`config.mk`:
```
export PLATFORM = ihp-sg13g2
export DESIGN_NAME = mem_port_arbiter
export DESIGN_NICKNAME = d
export VERILOG_FILES = /design/src/rtl/mem_port_arbiter.sv
export SDC_FILE = /design/constraint.sdc
export NUM_CORES = 1
export LEC_CHECK = 0
export BUFFER_PORTS_ARGS = -buffer_cell sg13g2_buf_2
export CAP_MARGIN = 20
export CORE_AREA = 25 25 206 209
export DETAILED_ROUTE_END_ITERATION = 8
export DIE_AREA = 0 0 231 234
export PLACE_DENSITY = 0.65
export SYNTH_ARGS = -nofsm -noshare
export SYNTH_HDL_FRONTEND = slang
export SYNTH_SLANG_ARGS = --single-unit
```
`constraint.sdc`:
```
create_clock -name clk -period 1.65 [get_ports clk]
set_clock_uncertainty 0.1 [all_clocks]
set_input_delay 0.0825 -clock clk [delete_from_list [all_inputs] [get_ports clk]]
set_output_delay 0.0825 -clock clk [all_outputs]
set_load 0.1 [all_outputs]
```
`src/rtl/mem_port_arbiter.sv`:
```
// rtl/mem_port_arbiter.sv - IF/MEM port arbiter for a single-ported fixed-latency unified memory
module mem_port_arbiter #(
    parameter int ADDR_W     = 32,
    parameter int DATA_W     = 32,
    parameter int MEM_LAT    = 2,
    parameter int STARVE_MAX = 4
) (
    input  logic              clk,
    input  logic              rst_n,
    input  logic              if_req,
    input  logic [ADDR_W-1:0] if_addr,
    output logic [DATA_W-1:0] if_rdata,
    output logic              if_valid,
    output logic              if_stall,
    input  logic              dm_req,
    input  logic              dm_we,
    input  logic [ADDR_W-1:0] dm_addr,
    input  logic [DATA_W-1:0] dm_wdata,
    output logic [DATA_W-1:0] dm_rdata,
    output logic              dm_valid,
    output logic              dm_stall,
    output logic              mem_en,
    output logic              mem_we,
    output logic [ADDR_W-1:0] mem_addr,
    output logic [DATA_W-1:0] mem_wdata,
    input  logic [DATA_W-1:0] mem_rdata
);

    localparam int SW = $clog2(STARVE_MAX + 1);
    localparam logic [SW-1:0] SMAX = SW'(STARVE_MAX);

    typedef enum logic [1:0] {S_IDLE, S_ISSUE, S_WAIT, S_RESP} state_t;

    state_t            state, state_nx;
    logic              owner_dm;
    logic              lat_we;
    logic [ADDR_W-1:0] lat_addr;
    logic [DATA_W-1:0] lat_wdata;
    logic [3:0]        cnt;
    logic [SW-1:0]     starve_cnt;
    logic              starve_hit;
    logic              grant_dm;
    logic              grant_if;

    // A pending fetch overrides data priority once data has won STARVE_MAX times in a row
    assign starve_hit = if_req && (starve_cnt == SMAX);
    assign grant_dm   = (state == S_IDLE) && dm_req && !starve_hit;
    assign grant_if   = (state == S_IDLE) && !grant_dm && if_req;

    always_ff @(posedge clk or negedge rst_n) begin
        if (!rst_n) state <= S_IDLE;
        else        state <= state_nx;
    end

    always_comb begin
        state_nx = state;
        case (state)
            S_IDLE:  if (grant_dm || grant_if) state_nx = S_ISSUE;
            S_ISSUE: state_nx = S_WAIT;
            S_WAIT:  if (cnt == 4'd1) state_nx = S_RESP;
            S_RESP:  state_nx = S_IDLE;
            default: state_nx = S_IDLE;
        endcase
    end

    always_ff @(posedge clk or negedge rst_n) begin
        if (!rst_n) begin
            owner_dm   <= 1'b0;
            lat_we     <= 1'b0;
            lat_addr   <= '0;
            lat_wdata  <= '0;
            cnt        <= '0;
            starve_cnt <= '0;
            if_rdata   <= '0;
            dm_rdata   <= '0;
        end else begin
            case (state)
                S_IDLE: begin
                    if (grant_dm) begin
                        owner_dm  <= 1'b1;
                        lat_we    <= dm_we;
                        lat_addr  <= dm_addr;
                        lat_wdata <= dm_wdata;
                        if (!if_req)                 starve_cnt <= '0;
                        else if (starve_cnt != SMAX) starve_cnt <= starve_cnt + SW'(1);
                    end else if (grant_if) begin
                        owner_dm   <= 1'b0;
                        lat_we     <= 1'b0;
                        lat_addr   <= if_addr;
                        starve_cnt <= '0;
                    end
                end
                S_ISSUE: cnt <= 4'(MEM_LAT);
                S_WAIT: begin
                    cnt <= cnt - 4'd1;
                    // Stores never touch the read-data registers
                    if (cnt == 4'd1 && !lat_we) begin
                        if (owner_dm) dm_rdata <= mem_rdata;
                        else          if_rdata <= mem_rdata;
                    end
                end
                default: ;
            endcase
        end
    end

    assign mem_en    = (state == S_ISSUE);
    assign mem_we    = (state == S_ISSUE) && lat_we;
    assign mem_addr  = lat_addr;
    assign mem_wdata = lat_wdata;
    assign if_valid  = (state == S_RESP) && !owner_dm;
    assign dm_valid  = (state == S_RESP) && owner_dm;
    assign if_stall  = if_req && !if_valid;
    assign dm_stall  = dm_req && !dm_valid;

endmodule
```
After elaboration in Yosys (flattened, before gate mapping)
Cells that the tools add are included.

storage, ports and cells
  register bits after elaboration = 139

cells by class
  reductions and logical operators = 27
  muxes and demuxes = 13
  bitwise gates (word level) = 1
  equality and inequality tests = 9
  add/sub/neg operators = 2

operators with widths
  cell                 number
  $mux 32              2
  $mux 3               4
  $logic_and 1x1->1    11
  $reduce_and 3->1     3
  $pmux 2 s4           1
  $pmux 4 s2           1
  $logic_not 1->1      6
  $reduce_and 2->1     3
  $eq 2x2->1 const B   2
  $eq 4x1->1 const B   1
  $mux 2               2
  $reduce_bool 2->1    2
  $sub 4x1->4 const B  1
  $add 3x1->3 const B  1
  $eq 3x3->1 const B   1
  $mux 1               3
  $ne 3x2->1 const B   1
  $ne 3x3->1 const B   1
  $eq 2x1->1 const B   1
  $logic_not 2->1      1
  $ne 2x1->1 const B   1
  $ne 2x2->1 const B   1
  $logic_or 1x1->1     1
  $not 1->1            1

Longest topological paths before layout
  word-level depth = 10
  gate-level depth with buffers = 8
  mapped depth without buffers = 4

Worst setup path before layout
Ideal clock, no wire load.

  path kind = register to output
  from = register state[1]
  to = output if_stall
  cell stages (with the launch flop) = 5
  slack = -0.711 ns
  data arrival time = 2.179 ns
  path buffers = 1
  required time = 1.467 ns
  cells stage by stage = dfrbpq_1 > buf_1 > inv_1 > nor3_1 > nor2b_1

on the way
  cells in the longest elaborated chain, start to end = 4

ends and longest elaborated chain
  what                      RTL line  text
  start: declaration        34        state_t state, state_nx;
  start signal: assignment  52        else state <= state_nx;
  $eq 2x2->1                111       assign if_valid = (state == S_RESP) && !owner_dm;
  $logic_and 1x1->1         111
  net if_valid              13        output logic if_valid,
  $logic_not 1->1           113       assign if_stall = if_req && !if_valid;
  $logic_and 1x1->1         113
  end: declaration          14        output logic if_stall,

The timed path passes the listed nets, and every way through them passes these cells.

Final worst setup path
  from = register starve_cnt[1]
  to = register lat_addr[1], in the netlist mem_addr[1]

on the way
  cells in the longest elaborated chain, start to end = 9

ends and longest elaborated chain
  what                                RTL line  text
  start: declaration                  40        logic [SW-1:0] starve_cnt;
  start signal: assignment            85        else if (starve_cnt != SMAX) starve_cnt <= starve_cnt + SW'(1);
  $eq 3x3->1 *                        46        assign starve_hit = if_req && (starve_cnt == SMAX);
  $logic_and 1x1->1 *                 46
  $logic_not 1->1 *                   47        assign grant_dm = (state == S_IDLE) && dm_req && !starve_hit;
  $logic_and 1x1->1 *                 47
  $logic_not 1->1                     48        assign grant_if = (state == S_IDLE) && !grant_dm && if_req;
  $logic_and 1x1->1 (2 in series)     48
  $reduce_bool 2->1 (no source line)  -
  $reduce_and 2->1 (no source line)   -
  end signal: assignment              82        lat_addr <= dm_addr;
  end signal: assignment              89        lat_addr <= if_addr;
  end: declaration                    37        logic [ADDR_W-1:0] lat_addr;

Mark *: on every way between the ends. The rest lies on a longest branch, timed or not.
A chain may end at the register's enable or synchronous reset.

==> impl_table.tex <==
\begin{tabular}{lr}
\hline
Metric & Value \\
\hline
\multicolumn{2}{l}{\textbf{Run status}} \\
Outcome & complete, but fails checks \\
Violations in the final reports & fanout limit \\
\multicolumn{2}{l}{\textbf{Setup path}} \\
CP cell instances & nor2\_1, nand3\_1, buf\_1, a21oi\_1, a22oi\_1, dlygate4sd3\_1 \\
CP max FO & 6 \\
Critical path data arrival time & 1670 ps \\
Buffers plus inverters on the worst setup path & 2 \\
Kind of cell adding the most delay to the critical path & buffers and inverters \\
Launching element type of the critical path & flop \\
Cell with the largest stage delay on the worst path & dlygate4sd3\_1 \\
Category of the most critical setup path & flop to flop \\
Critical path endpoint category & flop \\
Longest individual stage delay on the worst path & 390 ps \\
Data required time at the worst endpoint & 1800 ps \\
\multicolumn{2}{l}{\textbf{Clocking}} \\
Clock tree from TritonCTS & done \\
Maximum count of clock buffers along a single path & 3 \\
H-tree level count & 5 \\
Clock Latency Late Sink & 370 ps \\
Number of clock sinks & 139 \\
Total setup buffers inserted after CTS & 0 \\
Clock-pin slew on the worst setup and hold paths & 30 ps \\
Master cell of the clock root buffer & buf\_8 \\
Clock buffers created by TritonCTS & 49 \\
\multicolumn{2}{l}{\textbf{Yosys}} \\
Top cell types by occurrence after synthesis & dfrbpq\_1, mux2\_1, o21ai\_1, inv\_1 \\
Portion of synthesized cell area occupied by the leading cell type & 0.6035 \\
Yosys top cell by area & dfrbpq\_1 \\
Post-synth cell types & 27 \\
Avg Inst Size Synth & 22.70 µm² \\
Most common cell in the synthesized netlist & dfrbpq\_1 \\
Count of synthesis-stage warnings from yosys & 1 \\
Netlist area before placement & 11,280 µm² \\
Synth Flop Type & dfrbpq\_1 \\
Main area contributors after synthesis & dfrbpq\_1, mux2\_1, and3\_1, a22oi\_1, o21ai\_1 \\
Register bit total from synthesis & 139 \\
Fraction of the yosys area taken by sequential cells & 0.6035 \\
Post-Syn Nets & 630 \\
Gate count after technology mapping & 497 \\
\multicolumn{2}{l}{\textbf{Floorplan}} \\
Overall die width & 231 µm \\
Top Ports & 267 \\
Area of the core & 32,750 µm² \\
Tapcells inserted & 0 \\
Die Ht & 234 µm \\
Starting Density & 0.3446 \\
Floorplan die area & 54,050 µm² \\
Number of core rows & 48 \\
\multicolumn{2}{l}{\textbf{Route}} \\
Remaining routing DRC violations & 0 \\
Detailed-routing iteration count for the pre-antenna-repair pass & 4 \\
Post-detailed-routing wire length & 33,360 µm \\
Vias after detailed routing & 5,639 \\
Average wire per cell in the routed design & 33.36 µm \\
Drt via density & 5.639 \\
Routed length on Metal3 & 14,920 µm \\
Detailed-routed wire length on Metal4 & 1270 µm \\
Number of DRC markers in iteration 0 & 274 \\
Wire length the detailed router placed on Metal2 & 17,160 µm \\
Antenna viol nets, final & 0 \\
\multicolumn{2}{l}{\textbf{Global route}} \\
Grt ovf & 0 \\
Global-route wire length before repair & 48,200 µm \\
Initial antenna violation count & 0 \\
Overall routing resource usage & 0.08046 \\
Number of global-route vias before repair & 6,103 \\
Maximum number of pins on one net before global-route repair & 17 \\
\multicolumn{2}{l}{\textbf{Final layout}} \\
Post-synthesis to final-layout area growth & 54.57\% \\
Filler instances & 1,667 \\
Share of layout cells above drive strength 1 & 0.3300 \\
Final design instance area without fill & 17,440 µm² \\
Count of inserted antenna diode cells & 0 \\
Number of nets in the finished design & 1,124 \\
\multicolumn{2}{l}{\textbf{STA}} \\
Setup violators final & 0 \\
Final number of hold-violating endpoints & 0 \\
Maximum clock frequency & 655.3 MHz \\
Worst hold-check slack & 30.70 ps \\
Final critical delay including setup and external delays & 1526 ps \\
Worst slew slack as a fraction of its limit & 0.8694 \\
Final Worst Setup Slack & 123.9 ps \\
Worst Tran Pin Value & 327.5 ps \\
Max-fanout violation count & 1 \\
Tcrit/Tclk final & 0.9249 \\
RSZ-0062 raised after global routing & no \\
Max-slew violations & 0 \\
\multicolumn{2}{l}{\textbf{Place}} \\
Instance area at placement & 13,720 µm² \\
Final estimated routing congestion in global placement & 0.5820 \\
HPWL after detailed placement & 23,720 µm \\
Post-Place Worst Slack & 181.7 ps \\
Number of buffers added on ports & 266 \\
\multicolumn{2}{l}{\textbf{Pwr}} \\
Cell area power density & 1194 nW/µm² \\
Worst IR drop on VDD & 14.05 mV \\
P\_leak & 1.142 µW \\
\multicolumn{2}{l}{\textbf{Flow run}} \\
Number of max-cap violations & 0 \\
\multicolumn{2}{l}{\textbf{Min path}} \\
Hold crit path type & input pin to async pin \\
\hline
\end{tabular}
[path summary, 6_finish.rpt]
path                                            from  slack [ps]                        to  depth (start not counted)
max                        starve_cnt[1]$_DFFE_PN0P_         120   mem_addr[1]$_DFFE_PN0P_                          6
min                                            rst_n          30  dm_rdata[28]$_DFFE_PN0P_                          2
max reg2reg                starve_cnt[1]$_DFFE_PN0P_         120   mem_addr[1]$_DFFE_PN0P_                          6
min reg2reg                 mem_addr[24]$_DFFE_PN0P_         190  mem_addr[24]$_DFFE_PN0P_                          2
max in group asynchronous                      rst_n        1010  mem_addr[19]$_DFFE_PN0P_                          3
min in group clk                         dm_wdata[9]         170  mem_wdata[9]$_DFFE_PN0P_                          3
[power by group]
group	internal (µW)	total, µW	switching (µW)
sequential	6820	7420	606
combinational	2260	9260	7000
clock	2890	4140	1250
total	12000	20800	8850
[kinds of logic (layout without fill, tap and decap cells)]
group,Yosys count,after routing,share of synthesized area
multiplexers,97,97,0.1560
AND/OR/NAND/NOR,69,69,0.06690
flip-flops,139,139,0.6035
XOR/XNOR,3,3,0.003860
buffers and inverters,79,582,0.07494
AO/OA/AOI/OAI,110,110,0.09477
[worst register-to-register path, stage by stage, from the launching register on]
cell,delay (ps)
dfrbpq_1,190
nor2_1,100
nand3_1,310
buf_1,170
a21oi_1,90
a22oi_1,60
dlygate4sd3_1,390
[what timing repair did]
action	in CTS	in global routing
hold buffers	131	0
resized for setup	0	5
endpoints found under the setup margin	0	4
endpoints found under the hold margin	133	0
[cell usage in the layout, fill, tap and decap left out, types with 6 or more instances in the layout]
cell / n
dlygate4sd3_1: 131
and3_1: 34
buf_1: 78
inv_1: 48
o21ai_1: 39
a22oi_1: 34
buf_8: 33
buf_16: 16
a21oi_1: 34
buf_2: 273
mux2_1: 97
dfrbpq_1: 139
nor2b_1: 6
[sequential cells by signal, summed over array words and instances (netlist names)]
| signal | flops |
|---|---|
| starve_cnt | 3 |
| cnt | 4 |
| owner_dm | 1 |
| if_rdata | 32 |
| mem_addr | 32 |
| dm_rdata | 32 |
| mem_wdata | 32 |
| lat_we | 1 |
| state | 2 |
[cell type report]
type	instances	area [µm²]	share of cell area
sequential	139	6809	0.3904
timing repair buffer	485	5225	0.2996
multi-input combinational	279	3642	0.2088
clock buffer	49	1504	0.08624
inverter	37	201.4	0.01155
clock inverter	11	59.88	0.003433
[per-stage QoR]
| step | instances | utilization | power, µW | setup TNS, ps |
|---|---|---|---|---|
| final | 1000 | 0.5326 | 20820 | 0 |
| after global routing | 1000 | 0.5326 | 21530 | 0 |
| after CTS | 1000 | 0.5320 | 20860 | 0 |
| after detailed placement | 809 | 0.4189 | 16460 | 0 |
| after global placement | 809 | 0.4189 | 16390 | 0 |
| after floorplan | 497 | - | 14540 | -129.9 |
[layer usage]
| metal | part of all wire | up-vias | global-route usage |
|---|---|---|---|
| Metal1 | - | 2859 | - |
| Metal2 | 0.51 | 2631 | 0.1947 |
| Metal5 | 0 | - | 0 |
| Metal3 | 0.45 | 149 | 0.1283 |
| Metal4 | 0.038 | 0 | 0.006682 |
Note: power is estimated with default switching activity, not from simulation.
